`src/rtl/ppi_pkg.sv`:
```
// ============================================================================
// Module   : ppi_pkg
// Brief    : Shared types and control-word constants for the 8255 port B logic
// Revision : 1.0 - initial release
// ============================================================================
`default_nettype none

package ppi_pkg;

    typedef enum logic [2:0] {
        ST_M0        = 3'd0,
        ST_IN_EMPTY  = 3'd1,
        ST_IN_STB    = 3'd2,
        ST_IN_FULL   = 3'd3,
        ST_OUT_EMPTY = 3'd4,
        ST_OUT_FULL  = 3'd5,
        ST_OUT_ACK   = 3'd6
    } state_e;

    localparam int         MODE_FLAG = 7;
    localparam int         B_MODE    = 2;
    localparam int         B_DIR     = 1;
    localparam logic [2:0] BSR_PC2   = 3'd2;

    function automatic state_e cfg_entry_state(input logic mode1, input logic dir_in);
        if (!mode1) return ST_M0;
        return dir_in ? ST_IN_EMPTY : ST_OUT_EMPTY;
    endfunction

endpackage

`default_nettype wire

```
`src/rtl/ppi_sync_edge.sv`:
```
// ============================================================================
// Module   : ppi_sync_edge
// Brief    : 2-FF synchroniser for an active-low strobe with rise/fall pulses
// Revision : 1.0 - initial release
// ============================================================================
`default_nettype none

module ppi_sync_edge (
    input  logic clk,
    input  logic rst_n,
    input  logic async_i,
    output logic rise_o,
    output logic fall_o
);

    logic sync1_q;
    logic sync2_q;
    logic prev_q;

    // Reset to the inactive (high) level so release never fakes a strobe edge
    always_ff @(posedge clk or negedge rst_n) begin
        if (!rst_n) begin
            sync1_q <= 1'b1;
            sync2_q <= 1'b1;
            prev_q  <= 1'b1;
        end else begin
            sync1_q <= async_i;
            sync2_q <= sync1_q;
            prev_q  <= sync2_q;
        end
    end

    assign rise_o = sync2_q & ~prev_q;
    assign fall_o = ~sync2_q & prev_q;

endmodule

`default_nettype wire

```
`src/rtl/ppi_port_b_mode1_ctrl.sv`:
```
// ============================================================================
// Module   : ppi_port_b_mode1_ctrl
// Brief    : 8255 port B Mode 0 / Mode 1 strobed handshake controller
// Revision : 1.0 - initial release
// ============================================================================
`default_nettype none

module ppi_port_b_mode1_ctrl
    import ppi_pkg::*;
(
    input  logic       clk,
    input  logic       rst_n,
    input  logic       cfg_valid,
    input  logic       cfg_mode1,
    input  logic       cfg_dir_in,
    input  logic       bsr_valid,
    input  logic [2:0] bsr_sel,
    input  logic       bsr_set,
    input  logic       cpu_rd,
    input  logic       cpu_wr,
    input  logic [7:0] cpu_wdata,
    output logic [7:0] cpu_rdata,
    input  logic [7:0] pb_in,
    output logic [7:0] pb_out,
    output logic       pb_oe,
    input  logic       pc2_in,
    output logic [1:0] pc_lo_out,
    output logic       pc_lo_oe
);

    state_e     state_q, state_d;
    logic       mode1_q, mode1_d;
    logic       dir_q, dir_d;
    logic       inte_q, inte_d;
    logic [7:0] in_latch_q, in_latch_d;
    logic [7:0] pb_out_q, pb_out_d;
    logic       pb_oe_q, pb_oe_d;
    logic       pc1_q, pc1_d;
    logic       intr_q, intr_d;
    logic [7:0] rdata_q, rdata_d;
    logic       pc_lo_oe_q, pc_lo_oe_d;
    logic       pc2_rise;
    logic       pc2_fall;

    ppi_sync_edge u_pc2_sync (
        .clk     (clk),
        .rst_n   (rst_n),
        .async_i (pc2_in),
        .rise_o  (pc2_rise),
        .fall_o  (pc2_fall)
    );

    always_ff @(posedge clk or negedge rst_n) begin
        if (!rst_n) state_q <= ST_M0;
        else        state_q <= state_d;
    end

    always_comb begin
        state_d = state_q;
        if (cfg_valid) begin
            state_d = cfg_entry_state(cfg_mode1, cfg_dir_in);
        end else begin
            case (state_q)
                ST_IN_EMPTY:  if (pc2_fall) state_d = ST_IN_STB;
                ST_IN_STB:    if (pc2_rise) state_d = ST_IN_FULL;
                ST_IN_FULL: begin
                    // A new strobe beats a concurrent read: the peripheral's data must not be lost
                    if (pc2_fall)    state_d = ST_IN_STB;
                    else if (cpu_rd) state_d = ST_IN_EMPTY;
                end
                ST_OUT_EMPTY: if (cpu_wr)   state_d = ST_OUT_FULL;
                ST_OUT_FULL:  if (pc2_fall) state_d = ST_OUT_ACK;
                ST_OUT_ACK:   if (pc2_rise) state_d = ST_OUT_EMPTY;
                default:      state_d = state_q;
            endcase
        end
    end

    always_comb begin
        mode1_d    = mode1_q;
        dir_d      = dir_q;
        inte_d     = inte_q;
        in_latch_d = in_latch_q;
        pb_out_d   = pb_out_q;
        pb_oe_d    = pb_oe_q;
        pc1_d      = pc1_q;
        intr_d     = intr_q;
        rdata_d    = rdata_q;
        pc_lo_oe_d = pc_lo_oe_q;
        if (cfg_valid) begin
            mode1_d    = cfg_mode1;
            dir_d      = cfg_dir_in;
            inte_d     = 1'b0;
            in_latch_d = 8'h00;
            pb_out_d   = 8'h00;
            pb_oe_d    = ~cfg_dir_in;
            pc1_d      = cfg_mode1 & ~cfg_dir_in;
            intr_d     = 1'b0;
            pc_lo_oe_d = cfg_mode1;
        end else begin
            if (bsr_valid && (bsr_sel == BSR_PC2) && mode1_q) inte_d = bsr_set;
            if (!inte_q) intr_d = 1'b0;
            if (cpu_rd) begin
                if (mode1_q && dir_q) rdata_d = in_latch_q;
                else if (dir_q)       rdata_d = pb_in;
                else                  rdata_d = pb_out_q;
            end
            case (state_q)
                ST_M0: if (cpu_wr) pb_out_d = cpu_wdata;
                ST_IN_EMPTY: begin
                    pc1_d = 1'b0;
                    if (pc2_fall) begin
                        in_latch_d = pb_in;
                        pc1_d      = 1'b1;
                    end
                end
                ST_IN_STB: if (pc2_rise) intr_d = inte_q;
                ST_IN_FULL: begin
                    if (pc2_fall) in_latch_d = pb_in;
                    if (pc2_fall || cpu_rd) intr_d = 1'b0;
                end
                ST_OUT_EMPTY: begin
                    if (cpu_wr) begin
                        pb_out_d = cpu_wdata;
                        pc1_d    = 1'b0;
                        intr_d   = 1'b0;
                    end
                end
                ST_OUT_FULL: begin
                    if (cpu_wr)   pb_out_d = cpu_wdata;
                    if (pc2_fall) pc1_d    = 1'b1;
                end
                ST_OUT_ACK: if (pc2_rise) intr_d = inte_q;
                default: ;
            endcase
        end
    end

    always_ff @(posedge clk or negedge rst_n) begin
        if (!rst_n) begin
            mode1_q    <= 1'b0;
            dir_q      <= 1'b1;
            inte_q     <= 1'b0;
            in_latch_q <= 8'h00;
            pb_out_q   <= 8'h00;
            pb_oe_q    <= 1'b0;
            pc1_q      <= 1'b0;
            intr_q     <= 1'b0;
            rdata_q    <= 8'h00;
            pc_lo_oe_q <= 1'b0;
        end else begin
            mode1_q    <= mode1_d;
            dir_q      <= dir_d;
            inte_q     <= inte_d;
            in_latch_q <= in_latch_d;
            pb_out_q   <= pb_out_d;
            pb_oe_q    <= pb_oe_d;
            pc1_q      <= pc1_d;
            intr_q     <= intr_d;
            rdata_q    <= rdata_d;
            pc_lo_oe_q <= pc_lo_oe_d;
        end
    end

    assign cpu_rdata = rdata_q;
    assign pb_out    = pb_out_q;
    assign pb_oe     = pb_oe_q;
    assign pc_lo_out = {pc1_q, intr_q};
    assign pc_lo_oe  = pc_lo_oe_q;

endmodule

`default_nettype wire

```
`config.mk`:
```
export PLATFORM = asap7
export DESIGN_NAME = ppi_port_b_mode1_ctrl
export DESIGN_NICKNAME = d
export VERILOG_FILES = /design/src/rtl/ppi_pkg.sv /design/src/rtl/ppi_sync_edge.sv /design/src/rtl/ppi_port_b_mode1_ctrl.sv
export SDC_FILE = /design/constraint.sdc
export NUM_CORES = 1
export LEC_CHECK = 0
export ABC_AREA = 1
export ABC_CLOCK_PERIOD_IN_PS = 970
export BUFFER_PORTS_ARGS = -buffer_cell BUFx3_ASAP7_75t_R
export CORE_MARGIN = 1
export CORE_UTILIZATION = 55
export CORNER = WC
export CTS_CLUSTER_DIAMETER = 8
export CTS_CLUSTER_SIZE = 30
export DETAILED_ROUTE_END_ITERATION = 7
export GPL_TIMING_DRIVEN = 0
export MAX_ROUTING_LAYER = M5
export PLACE_DENSITY = 0.88
export RECOVER_POWER = 50
export SLEW_MARGIN = 20
export SYNTH_ARGS = -nofsm -noshare
export SYNTH_HDL_FRONTEND = slang
export SYNTH_SLANG_ARGS = --single-unit
export TNS_END_PERCENT = 5
```
`constraint.sdc`:
```
# times in ps, capacitances in fF
create_clock -name clk -period 970 [get_ports clk]
set_input_delay 194 -clock clk [delete_from_list [all_inputs] [get_ports clk]]
set_output_delay 194 -clock clk [all_outputs]
set_load 3 [all_outputs]
```
==> flow_summary.rst, run 1 <==
.. list-table::
   :header-rows: 1

   * - Metric
     - Value
   * - Clock Path Buffers
     - 2
   * - Number of clock buffers inserted by TritonCTS
     - 5
   * - Number of vias in the routed layout
     - 2,059
   * - Unique masters post-synth
     - 25
   * - Number of buffers inserted for hold repair after clock tree synthesis
     - 0
   * - Area of all placed cells without fillers
     - 37.3 µm²
   * - Post-CTS setup buffers
     - 0
   * - Placeable core region
     - 51.2 µm²
   * - Number of global-route vias before repair
     - 2,031
   * - Setup violation total in the final timing report
     - 0
   * - Required time of the critical path
     - 776 ps
   * - Number of clock sinks seen by CTS
     - 36
   * - Horiz. Die Dim
     - 9.35 µm
   * - Routed vias/inst
     - 5.85
   * - Clock Latency Late Sink
     - 79 ps
   * - Detailed Route Iter0 Violations
     - 39
   * - Least-Margin Pin Slew
     - 246 ps
   * - Relative max-transition margin
     - 23.1%
   * - Detailed placer's ending HPWL
     - 433 µm
   * - Worst hold slack across all endpoints
     - 66.6 ps
   * - Non-filler cells, final
     - 352
   * - Count of synthesis-stage warnings from yosys
     - 1
   * - Most frequent cells in the layout
     - 51 x INVx1_ASAP7_75t_R, 45 x BUFx3_ASAP7_75t_R, 36 x DFFASRHQNx1_ASAP7_75t_R, 36 x TIEHIx1_ASAP7_75t_R, 17 x NAND2x1_ASAP7_75t_R
   * - Post-route fraction of the period consumed by the critical path
     - 49.4%
   * - Skew final
     - 7.67 ps
   * - Per-instance average area after synthesis
     - 0.142 µm²
   * - Sequential cell area fraction in the yosys report
     - 45.9%
   * - Fin Setup TNS
     - 0 ps
   * - Antenna Nets Post-Route
     - 0
   * - Critical Path Start
     - pc_lo_oe
   * - Total power density per cell area
     - 2990 mW/mm²
   * - Die span in y
     - 9.35 µm
   * - TritonCTS clock tree
     - done
   * - Die area
     - 87.5 µm²
   * - Global-route wire length before repair
     - 904 µm
   * - Placement-stage worst setup slack
     - 516 ps
   * - Arrival time worst endpoint
     - 285 ps
   * - Worst r2r src
     - state_q[0]
   * - Aggregate routed wire length
     - 524 µm
   * - Hold Crit Class
     - reg -> reg
   * - Switching component of the power
     - 0.0472 mW
   * - Launch instance of the worst min-delay path
     - u_pc2_sync.sync1_q
   * - Netlist area before placement
     - 29.7 µm²
   * - Slew Viols, Final
     - 0
   * - Number of max-cap violations
     - 0
   * - Layout net count
     - 328
   * - Unrepaired setup endpoints after global routing
     - false
   * - Type of element launching the critical path
     - flop
   * - Sequential Area
     - 13.6 µm²
   * - Initial cell density of the core
     - 58.1%
   * - Post-CTS sizing
     - 0
   * - Post-place instance area
     - 37.0 µm²
   * - Leakage Power
     - 350 nW
   * - Fillcell total
     - 292
   * - Sum of overflow across all layers after global routing
     - 0
   * - GR Util All Layers
     - 10.5%
   * - Sequential cell fraction of total power
     - 32.4%
   * - Root buffer cell
     - BUFx2_ASAP7_75t_R
   * - Share of final-layout standard cells stronger than drive strength 1
     - 30.7%
   * - Share of total power consumed by net switching
     - 42.3%
   * - Total count of hold-check failures in the final report
     - 0
   * - H-Tree Depth
     - 2
   * - Int Pwr
     - 0.0641 mW
   * - Placer's final routability congestion estimate
     - 0.542
   * - Initial DRT Pass Iterations
     - 3
   * - Max Fanout on Critical Path
     - 4
   * - Clock transition at path regs
     - 54 ps
   * - Detail-routed net length per standard cell
     - 1.49 µm
   * - Smallest setup slack after layout
     - 491 ps
   * - Gate power share
     - 49.4%
   * - Most frequent standard cell in the layout excluding fill and tap cells
     - INVx1_ASAP7_75t_R
   * - Dpl cells
     - 344
   * - Signed area change from the synthesized netlist to the final layout
     - 25.5%
   * - # IOs
     - 49
   * - Kind of critical path
     - reg -> out
   * - Peak supply drop
     - 944 µV
   * - Clock network power share
     - 18.2%
   * - Count of input and output buffers
     - 48
   * - Run status
     - complete, no violations
   * - Post-route DRC violation count
     - 0
   * - Kind of end point of the critical path
     - primary output
   * - Highest clock rate
     - 2090 MHz
   * - Rows
     - 26
   * - Footprint of the multi-input gates
     - 12.4 µm²
   * - Number of antenna repair diodes
     - 0
   * - Final min period
     - 479 ps
   * - Yosys reg bits
     - 36
   * - Largest net degree at the start of global routing
     - 37
   * - Post-synthesis instance total
     - 209
synth_stat cells (all sizes together):
master	instances	area (µm²)
AND2	5	0.437
AND3	1	0.0875
AO21	5	0.437
AO22	16	2.10
AOI21	7	0.816
AOI22	8	1.17
BUF	7	0.962
DFFASRHQN	36	13.6
INV	55	2.60
NAND2	19	1.84
NAND3	5	0.802
NOR2	11	0.962
NOR3	1	0.160
OA21	10	1.02
OA22	8	1.17
OAI21	9	1.05
OR3	4	0.350
OR4	1	0.102
TIEHI	1	0.0437
worst max-delay path: stages, from the launching register on:
cell,delay [ps]
DFFASRHQNx1_ASAP7_75t_R,126
INVx1_ASAP7_75t_R,40
BUFx3_ASAP7_75t_R,40
cell type report:
type | instances | area share, %
Clock inverter | 2 | 0.430
Tap cell | 52 | 4.06
Inverter | 55 | 6.68
Buffer | 7 | 2.07
Sequential cell | 36 | 36.6
Tie cell | 36 | 4.22
Clock buffer | 6 | 1.52
Multi-Input combinational cell | 110 | 33.3
Timing Repair Buffer | 48 | 11.1
stage by stage:
step / total power, mW / utilization [%]
global route: 0.116 / 72.9
global placement: 0.0949 / 72.3
finish: 0.112 / 72.9
CTS: 0.116 / 73.7
floorplan: 0.0834 / -
detailed placement: 0.0957 / 72.3
state kept, by name (all words and copies together), names as in the netlist:
| register | cells |
|---|---|
| pb_out | 8 |
| u_pc2_sync.prev_q | 1 |
| in_latch_q | 8 |
| intr_q | 1 |
| state_q | 3 |
| u_pc2_sync.sync2_q | 1 |
| pc_lo_oe | 1 |
| pb_oe | 1 |
| u_pc2_sync.sync1_q | 1 |
| inte_q | 1 |
| pc1_q | 1 |
| cpu_rdata | 8 |
| dir_q | 1 |
power groups by stage:
stage / clock network, mW / logic, mW / registers (mW)
6_report: 0.0204 / 0.0552 / 0.0361
5_1_grt: 0.0216 / 0.0580 / 0.0366
4_1_cts: 0.0204 / 0.0586 / 0.0365
3_5_place_dp: 0 / 0.0584 / 0.0373
3_3_place_gp: 0 / 0.0578 / 0.0371
2_1_floorplan: 0 / 0.0466 / 0.0368
worst paths after layout:
kind,end,slack [ps],cells past startpoint
min in group asynchronous,intr_q,150,1
worst max-delay path,pc_lo_oe,491,2
worst max register to register,state_q[0],515,9
worst min-delay path,u_pc2_sync.sync2_q,67,1
max in group asynchronous,dir_q,699,1
worst min register to register,u_pc2_sync.sync2_q,67,1
cells by family after synthesis:
family | Yosys count | share of synthesized area (%)
simple gates | 47 | 15.9
other cells | 1 | 0.147
flops | 36 | 45.9
buf+inv | 62 | 12.0
compound gates | 63 | 26.1
per-layer routing:
metal,up-vias,global-route usage (%),wire [µm]
M7,-,-,0
M6,0,-,0
M5,0,3.33,23
M4,21,2.20,64
M3,142,15.3,243
M2,1081,18.6,192
M1,815,-,-
No activity file was read; power rests on OpenSTA's default activity.
==> run 2: changes to the inputs <==
--- a/config.mk
+++ b/config.mk
@@ -6,7 +6,7 @@
 export NUM_CORES = 1
 export LEC_CHECK = 0
 export ABC_AREA = 1
-export ABC_CLOCK_PERIOD_IN_PS = 970
+export ABC_CLOCK_PERIOD_IN_PS = 450
 export BUFFER_PORTS_ARGS = -buffer_cell BUFx3_ASAP7_75t_R
 export CORE_MARGIN = 1
 export CORE_UTILIZATION = 55
==> constraint.sdc (replaced) <==
# times in ps, capacitances in fF
create_clock -name clk -period 450 [get_ports clk]
set_input_delay 90 -clock clk [delete_from_list [all_inputs] [get_ports clk]]
set_output_delay 90 -clock clk [all_outputs]
set_load 3 [all_outputs]
==> flow_summary.rst, run 2 (same netlist as run 1, synthesis figures left out) <==
.. list-table::
   :header-rows: 1

   * - Metric
     - Value
   * - Relative max-transition margin
     - 23.0% (was 23.1%)
   * - H-Tree Depth
     - 2 (unchanged)
   * - Slew Viols, Final
     - 0 (unchanged)
   * - Initial DRT Pass Iterations
     - 3 (unchanged)
   * - GR Util All Layers
     - 10.5% (unchanged)
   * - Max Fanout on Critical Path
     - 7 (was 4)
   * - Clock network power share
     - 17.7% (was 18.2%)
   * - Crit-path cells
     - BUFx12f -> INVx8 -> NAND2x2 -> NOR2x1 -> OAI21x1 -> INVx2 -> OAI21x1 -> NAND2x1 -> NAND2x2 (was INVx1 -> BUFx3)
   * - Gate power share
     - 50.7% (was 49.4%)
   * - Clock Path Buffers
     - 2 (unchanged)
   * - Crit-path slowest cell
     - DFFASRHQNx1_ASAP7_75t_R (unchanged)
   * - Root buffer cell
     - BUFx2_ASAP7_75t_R (unchanged)
   * - Initial cell density of the core
     - 58.1% (unchanged)
   * - Unrepaired setup endpoints after global routing
     - false (unchanged)
   * - Arrival time worst endpoint
     - 436 ps (was 285 ps)
   * - Number of clock sinks seen by CTS
     - 36 (unchanged)
   * - Setup violation total in the final timing report
     - 0 (unchanged)
   * - Die area
     - 87.5 µm² (unchanged)
   * - Layout net count
     - 329 (was 328)
   * - Horiz. Die Dim
     - 9.35 µm (unchanged)
   * - Run status
     - complete, no violations (unchanged)
   * - Highest clock rate
     - 2660 MHz
   * - Peak supply drop
     - 2040 µV (was 944 µV)
   * - Kind of end point of the critical path
     - flop (was primary output)
   * - Type of element launching the critical path
     - flop (unchanged)
   * - # IOs
     - 49 (unchanged)
   * - Detail-routed net length per standard cell
     - 1.50 µm (was 1.49 µm)
   * - Final core utilization
     - 73.8% (was 72.9%)
   * - Switching component of the power
     - 0.105 mW (was 0.0472 mW)
   * - Leakage Power
     - 361 nW (was 350 nW)
   * - Number of clock buffers inserted by TritonCTS
     - 5 (unchanged)
   * - Required time of the critical path
     - 510 ps (was 776 ps)
   * - Largest net degree at the start of global routing
     - 37 (unchanged)
   * - Skew final
     - 7.88 ps (was 7.67 ps)
   * - Worst r2r src
     - state_q[0] (unchanged)
   * - Placeable core region
     - 51.2 µm² (unchanged)
   * - Fin Setup TNS
     - 0 ps (unchanged)
   * - Antenna Nets Post-Route
     - 0 (unchanged)
   * - Most frequent standard cell in the layout excluding fill and tap cells
     - INVx1_ASAP7_75t_R (unchanged)
   * - Rows
     - 26 (unchanged)
   * - Number of max-cap violations
     - 0 (unchanged)
   * - Number of vias in the routed layout
     - 2,053 (was 2,059)
   * - Total count of hold-check failures in the final report
     - 0 (unchanged)
   * - Detailed placer's ending HPWL
     - 433 µm (unchanged)
   * - Int Pwr
     - 0.143 mW (was 0.0641 mW)
   * - Smallest setup slack after layout
     - 74.3 ps (was 491 ps)
   * - Critical Path Start
     - state_q[0] (was pc_lo_oe)
   * - Total power density per cell area
     - 6580 mW/mm² (was 2990 mW/mm²)
   * - Sequential cell fraction of total power
     - 31.6% (was 32.4%)
   * - Aggregate routed wire length
     - 529 µm (was 524 µm)
   * - Placement-stage worst setup slack
     - 78.7 ps (was 516 ps)
   * - Clock Latency Late Sink
     - 79 ps (about the same)
   * - Post-CTS sizing
     - 0 (unchanged)
   * - Final min period
     - 376 ps
   * - Least-Margin Pin Slew
     - 246 ps (about the same)
   * - Critical path buffer and inverter count
     - 3 (was 2)
   * - FF-to-FF setup slack
     - 74 ps (was 515 ps)
   * - Capture point of the worst reg-to-reg path
     - state_q[0] (unchanged)
   * - Kind of critical path
     - reg -> reg (was reg -> out)
   * - Post-route DRC violation count
     - 0 (unchanged)
   * - Routed vias/inst
     - 5.82 (was 5.85)
   * - Most frequent cells in the layout
     - 50 x INVx1_ASAP7_75t_R, 45 x BUFx3_ASAP7_75t_R, 36 x DFFASRHQNx1_ASAP7_75t_R, 36 x TIEHIx1_ASAP7_75t_R (was 51 x INVx1_ASAP7_75t_R, 45 x BUFx3_ASAP7_75t_R, 36 x DFFASRHQNx1_ASAP7_75t_R, 36 x TIEHIx1_ASAP7_75t_R, 17 x NAND2x1_ASAP7_75t_R)
   * - Post-CTS setup buffers
     - 0 (unchanged)
   * - Logic depth of the worst register-to-register path
     - 9 (unchanged)
   * - Clock transition at path regs
     - 56 ps (was 54 ps)
   * - Launch instance of the worst min-delay path
     - pc2_in (was u_pc2_sync.sync1_q)
   * - Sum of overflow across all layers after global routing
     - 0 (unchanged)
   * - TritonCTS clock tree
     - done (unchanged)
   * - Detailed Route Iter0 Violations
     - 41 (was 39)
   * - Number of cells on the critical path
     - 9 (was 2)
   * - Post-route fraction of the period consumed by the critical path
     - 83.5%
   * - Number of buffers inserted for hold repair after clock tree synthesis
     - 0 (unchanged)
   * - Share of final-layout standard cells stronger than drive strength 1
     - 31.6% (was 30.7%)
   * - Number of antenna repair diodes
     - 0 (unchanged)
   * - Hold Crit Class
     - in -> reg (was reg -> reg)
   * - Max stage delay on crit path
     - 110 ps (was 126 ps)
   * - Die span in y
     - 9.35 µm (unchanged)
   * - Critical path destination
     - state_q[0] (was pc_lo_oe)
   * - Share of total power consumed by net switching
     - 42.3% (about the same)
   * - Placer's final routability congestion estimate
     - 0.542 (unchanged)
   * - Family with the most delay on the worst path
     - flip-flops (unchanged)
   * - Global-route wire length before repair
     - 904 µm (unchanged)
   * - Number of global-route vias before repair
     - 2,031 (unchanged)
   * - Count of input and output buffers
     - 48 (unchanged)
   * - Signed area change from the synthesized netlist to the final layout
     - 26.9% (was 25.5%)
==> run 2: changes by cell type in the layout (fill, tap and decap cells not counted), sizes merged <==
cell / before / now
BUF: 61 / 62
==> run 2: how the worst min path moves through the flow <==
stage	cells after the start	slack [ps]	to
6_report	2	28	u_pc2_sync.sync1_q
5_1_grt	2	24	u_pc2_sync.sync1_q
4_1_cts	1	0.2	u_pc2_sync.sync1_q
3_5_place_dp	1	69	u_pc2_sync.sync2_q
3_3_place_gp	1	68	u_pc2_sync.sync2_q
2_1_floorplan	0	47	dir_q
==> run 2: per-layer routing <==
| layer | wire length (µm) | vias up | global-route usage, % | share of wire [%] |
|---|---|---|---|---|
| M7 | 0 | - | - | 0 |
| M6 | 0 | 0 | - | 0 |
| M5 | 23 | 0 | 3.33 | 4.3 |
| M4 | 67 | 23 | 2.20 | 13 |
| M3 | 246 | 152 | 15.3 | 47 |
| M2 | 192 | 1061 | 18.6 | 36 |
| M1 | - | 817 | - | - |
==> run 2: area by class of cell <==
type	instances	area (µm²)
fillers	287	13.4
plain buffers	7	0.962
clock inverters	2	0.160
tie cells	36	1.57
flip-flops and latches	36	13.6
repair buffers	49	4.23
clock buffers	6	0.569
inverters	55	2.60
well taps	52	1.52
multi-input cells	110	12.5
==> run 2: through the flow <==
stage / total power [mW] / instances / area, µm² / hold slack, ps
global placement: 0.204 / 344 / 37.0 / 68.0
global route: 0.258 / 353 / 37.7 / 24.1
detailed placement: 0.206 / 344 / 37.0 / 68.5
CTS: 0.249 / 352 / 37.7 / 0.183
finish: 0.248 / 353 / 37.7 / 28.2
floorplan: 0.179 / 244 / 31.3 / 47.2
==> run 2: power by group through the flow <==
stage | Sequential [mW] | Clock, mW | Combinational, mW
global route | 0.0794 | 0.0466 | 0.132
floorplan | 0.0791 | 0 | 0.100
CTS | 0.0786 | 0.0441 | 0.126
global placement | 0.0800 | 0 | 0.124
detailed placement | 0.0804 | 0 | 0.126
finish | 0.0785 | 0.0438 | 0.126
==> run 3: changes to the inputs <==
--- a/config.mk
+++ b/config.mk
@@ -6,7 +6,7 @@
 export NUM_CORES = 1
 export LEC_CHECK = 0
 export ABC_AREA = 1
-export ABC_CLOCK_PERIOD_IN_PS = 450
+export ABC_CLOCK_PERIOD_IN_PS = 382
 export BUFFER_PORTS_ARGS = -buffer_cell BUFx3_ASAP7_75t_R
 export CORE_MARGIN = 1
 export CORE_UTILIZATION = 55
==> constraint.sdc (replaced) <==
# times in ps, capacitances in fF
create_clock -name clk -period 382 [get_ports clk]
set_input_delay 76.4 -clock clk [delete_from_list [all_inputs] [get_ports clk]]
set_output_delay 76.4 -clock clk [all_outputs]
set_load 3 [all_outputs]
==> flow_summary.rst, run 3 (same netlist as run 1, synthesis figures left out) <==
.. list-table::
   :header-rows: 1

   * - Metric
     - Value
   * - Run status
     - complete, no violations (unchanged)
   * - # IOs
     - 49 (unchanged)
   * - Uppermost routed layer
     - M5 (unchanged)
   * - Root buffer cell
     - BUFx2_ASAP7_75t_R (unchanged)
   * - Family with the most delay on the worst path
     - flip-flops (unchanged)
   * - Aggregate routed wire length
     - 524 µm (was 529 µm)
   * - Max stage delay on crit path
     - 116 ps (was 110 ps)
   * - Peak supply drop
     - 2400 µV (was 2040 µV)
   * - Post-route DRC violation count
     - 0 (unchanged)
   * - Count of input and output buffers
     - 48 (unchanged)
   * - Crit-path cells
     - BUFx12f -> INVx8 -> NAND2x2 -> NOR2x1 -> OAI21x1 -> BUFx6f -> AOI21x1 -> NAND2x1 -> NAND2x2 (was BUFx12f -> INVx8 -> NAND2x2 -> NOR2x1 -> OAI21x1 -> INVx2 -> OAI21x1 -> NAND2x1 -> NAND2x2)
   * - Relative max-transition margin
     - 23.0% (about the same)
   * - Critical Path Start
     - state_q[0] (unchanged)
   * - Post-CTS sizing
     - 0 (unchanged)
   * - Number of clock buffers inserted by TritonCTS
     - 5 (unchanged)
   * - Launch instance of the worst min-delay path
     - pc2_in (unchanged)
   * - Critical path buffer and inverter count
     - 3 (unchanged)
   * - Highest clock rate
     - 2710 MHz (was 2660 MHz)
   * - Skew final
     - 7.71 ps (was 7.88 ps)
   * - TritonCTS clock tree
     - done (unchanged)
   * - Placement-stage worst setup slack
     - 10.7 ps (was 78.7 ps)
   * - Horiz. Die Dim
     - 9.35 µm (unchanged)
   * - Detail-routed net length per standard cell
     - 1.48 µm (was 1.50 µm)
   * - Fillcell total
     - 285 (was 287)
   * - Die span in y
     - 9.35 µm (unchanged)
   * - Required time of the critical path
     - 442 ps (was 510 ps)
   * - Max Fanout on Critical Path
     - 7 (unchanged)
   * - Arrival time worst endpoint
     - 429 ps (was 436 ps)
   * - Leakage Power
     - 364 nW (was 361 nW)
   * - Least-Margin Pin Slew
     - 246 ps (about the same)
   * - Type of element launching the critical path
     - flop (unchanged)
   * - Setup violation total in the final timing report
     - 0 (unchanged)
   * - Placer's final routability congestion estimate
     - 0.542 (unchanged)
   * - DRT M2 WL
     - 191 µm (was 192 µm)
   * - Kind of critical path
     - reg -> reg (unchanged)
   * - M3 wirelength from detailed routing
     - 243 µm (was 246 µm)
   * - H-Tree Depth
     - 2 (unchanged)
   * - Placeable core region
     - 51.2 µm² (unchanged)
   * - Unrepaired setup endpoints after global routing
     - true (was false)
   * - Total power density per cell area
     - 7790 mW/mm² (was 6580 mW/mm²)
   * - Rows
     - 26 (unchanged)
   * - Smallest setup slack after layout
     - 12.5 ps (was 74.3 ps)
   * - Global-route wire length before repair
     - 904 µm (unchanged)
   * - Most frequent cells in the layout
     - 50 x INVx1_ASAP7_75t_R, 45 x BUFx3_ASAP7_75t_R, 36 x DFFASRHQNx1_ASAP7_75t_R, 36 x TIEHIx1_ASAP7_75t_R (unchanged)
   * - Number of clock sinks seen by CTS
     - 36 (unchanged)
   * - Slew Viols, Final
     - 0 (unchanged)
   * - Hold Crit Class
     - in -> reg (unchanged)
   * - Detailed placer's ending HPWL
     - 433 µm (unchanged)
   * - Final min period
     - 370 ps (was 376 ps)
   * - Number of max-cap violations
     - 0 (unchanged)
   * - Share of final-layout standard cells stronger than drive strength 1
     - 31.8% (was 31.6%)
   * - Total count of hold-check failures in the final report
     - 0 (unchanged)
   * - Clock Latency Late Sink
     - 79 ps (about the same)
   * - Worst hold slack across all endpoints
     - 15.5 ps (was 28.2 ps)
   * - Most frequent standard cell in the layout excluding fill and tap cells
     - INVx1_ASAP7_75t_R (unchanged)
   * - Number of antenna repair diodes
     - 0 (unchanged)
   * - Crit-path slowest cell
     - DFFASRHQNx1_ASAP7_75t_R (unchanged)
   * - Layout net count
     - 330 (was 329)
   * - Sum of overflow across all layers after global routing
     - 0 (unchanged)
   * - Post-route fraction of the period consumed by the critical path
     - 96.7% (was 83.5%)
   * - Clock transition at path regs
     - 56 ps (about the same)
   * - Largest net degree at the start of global routing
     - 37 (unchanged)
   * - Routed vias/inst
     - 5.77 (was 5.82)
   * - Fin Setup TNS
     - 0 ps (unchanged)
   * - Antenna Nets Post-Route
     - 0 (unchanged)
   * - Number of global-route vias before repair
     - 2,031 (unchanged)
   * - Detailed Route Iter0 Violations
     - 45 (was 41)
   * - GR Util All Layers
     - 10.5% (unchanged)
   * - Routed length on M4
     - 66 µm (was 67 µm)
   * - Post-place instance area
     - 37.0 µm² (unchanged)
   * - Signed area change from the synthesized netlist to the final layout
     - 27.4% (was 26.9%)
   * - Worst r2r src
     - state_q[0] (unchanged)
   * - Dpl cells
     - 344 (unchanged)
   * - Kind of end point of the critical path
     - flop (unchanged)
   * - Non-filler cells, final
     - 354 (was 353)
   * - Initial DRT Pass Iterations
     - 3 (unchanged)
   * - Clock Path Buffers
     - 2 (unchanged)
   * - Cell seen most often among critical-path stages
     - NAND2x2_ASAP7_75t_R
   * - Initial cell density of the core
     - 58.1% (unchanged)
   * - Number of vias in the routed layout
     - 2,043 (was 2,053)
   * - Die area
     - 87.5 µm² (unchanged)
   * - Area of all placed cells without fillers
     - 37.9 µm² (was 37.7 µm²)
-- run 3: what timing repair did --
action                                  in CTS  in global routing
hold buffers                                 1                  0
endpoints found under the setup margin       0                  2
setup buffers                                0                  1
endpoints found under the hold margin        1                  0
-- run 3: through the flow --
step	utilization [%]	total power, mW
global route	74.0	0.307
floorplan	-	0.211
finish	74.0	0.295
detailed placement	72.3	0.243
CTS	73.8	0.293
global placement	72.3	0.240
-- run 3: area by class of cell --
class,instances,area [µm²],share of cell area [%]
inverter,55,2.60,6.85
tie,36,1.57,4.16
buffer,7,0.962,2.54
timing repair buffer,50,4.37,11.5
sequential,36,13.6,36.0
clock buffer,6,0.569,1.50
multi-input combinational,110,12.5,33.0
clock inverter,2,0.160,0.423
tap,52,1.52,4.00
-- run 3: worst paths after layout --
check / endpoint / slack, ps / cells after the start
hold reg to reg: u_pc2_sync.sync2_q / 67 / 1
setup reg to reg: state_q[0] / 12 / 9
max in group asynchronous: dir_q / 229 / 1
min in group asynchronous: intr_q / 32 / 1
hold / removal: u_pc2_sync.sync1_q / 15 / 2
setup / recovery: state_q[0] / 12 / 9
-- run 3: per-layer routing --
layer / global-route usage [%] / vias to the layer above
M4: 2.20 / 21
M2: 18.6 / 1055
M1: - / 819
M7: - / -
M6: - / 0
M3: 15.3 / 148
M5: 3.33 / 0
-- run 3: power breakdown --
group / switching, mW / total, mW / internal (mW)
registers: 0.00932 / 0.0925 / 0.0831
clock network: 0.0306 / 0.0517 / 0.0211
logic: 0.0840 / 0.151 / 0.0667
total: 0.124 / 0.295 / 0.171
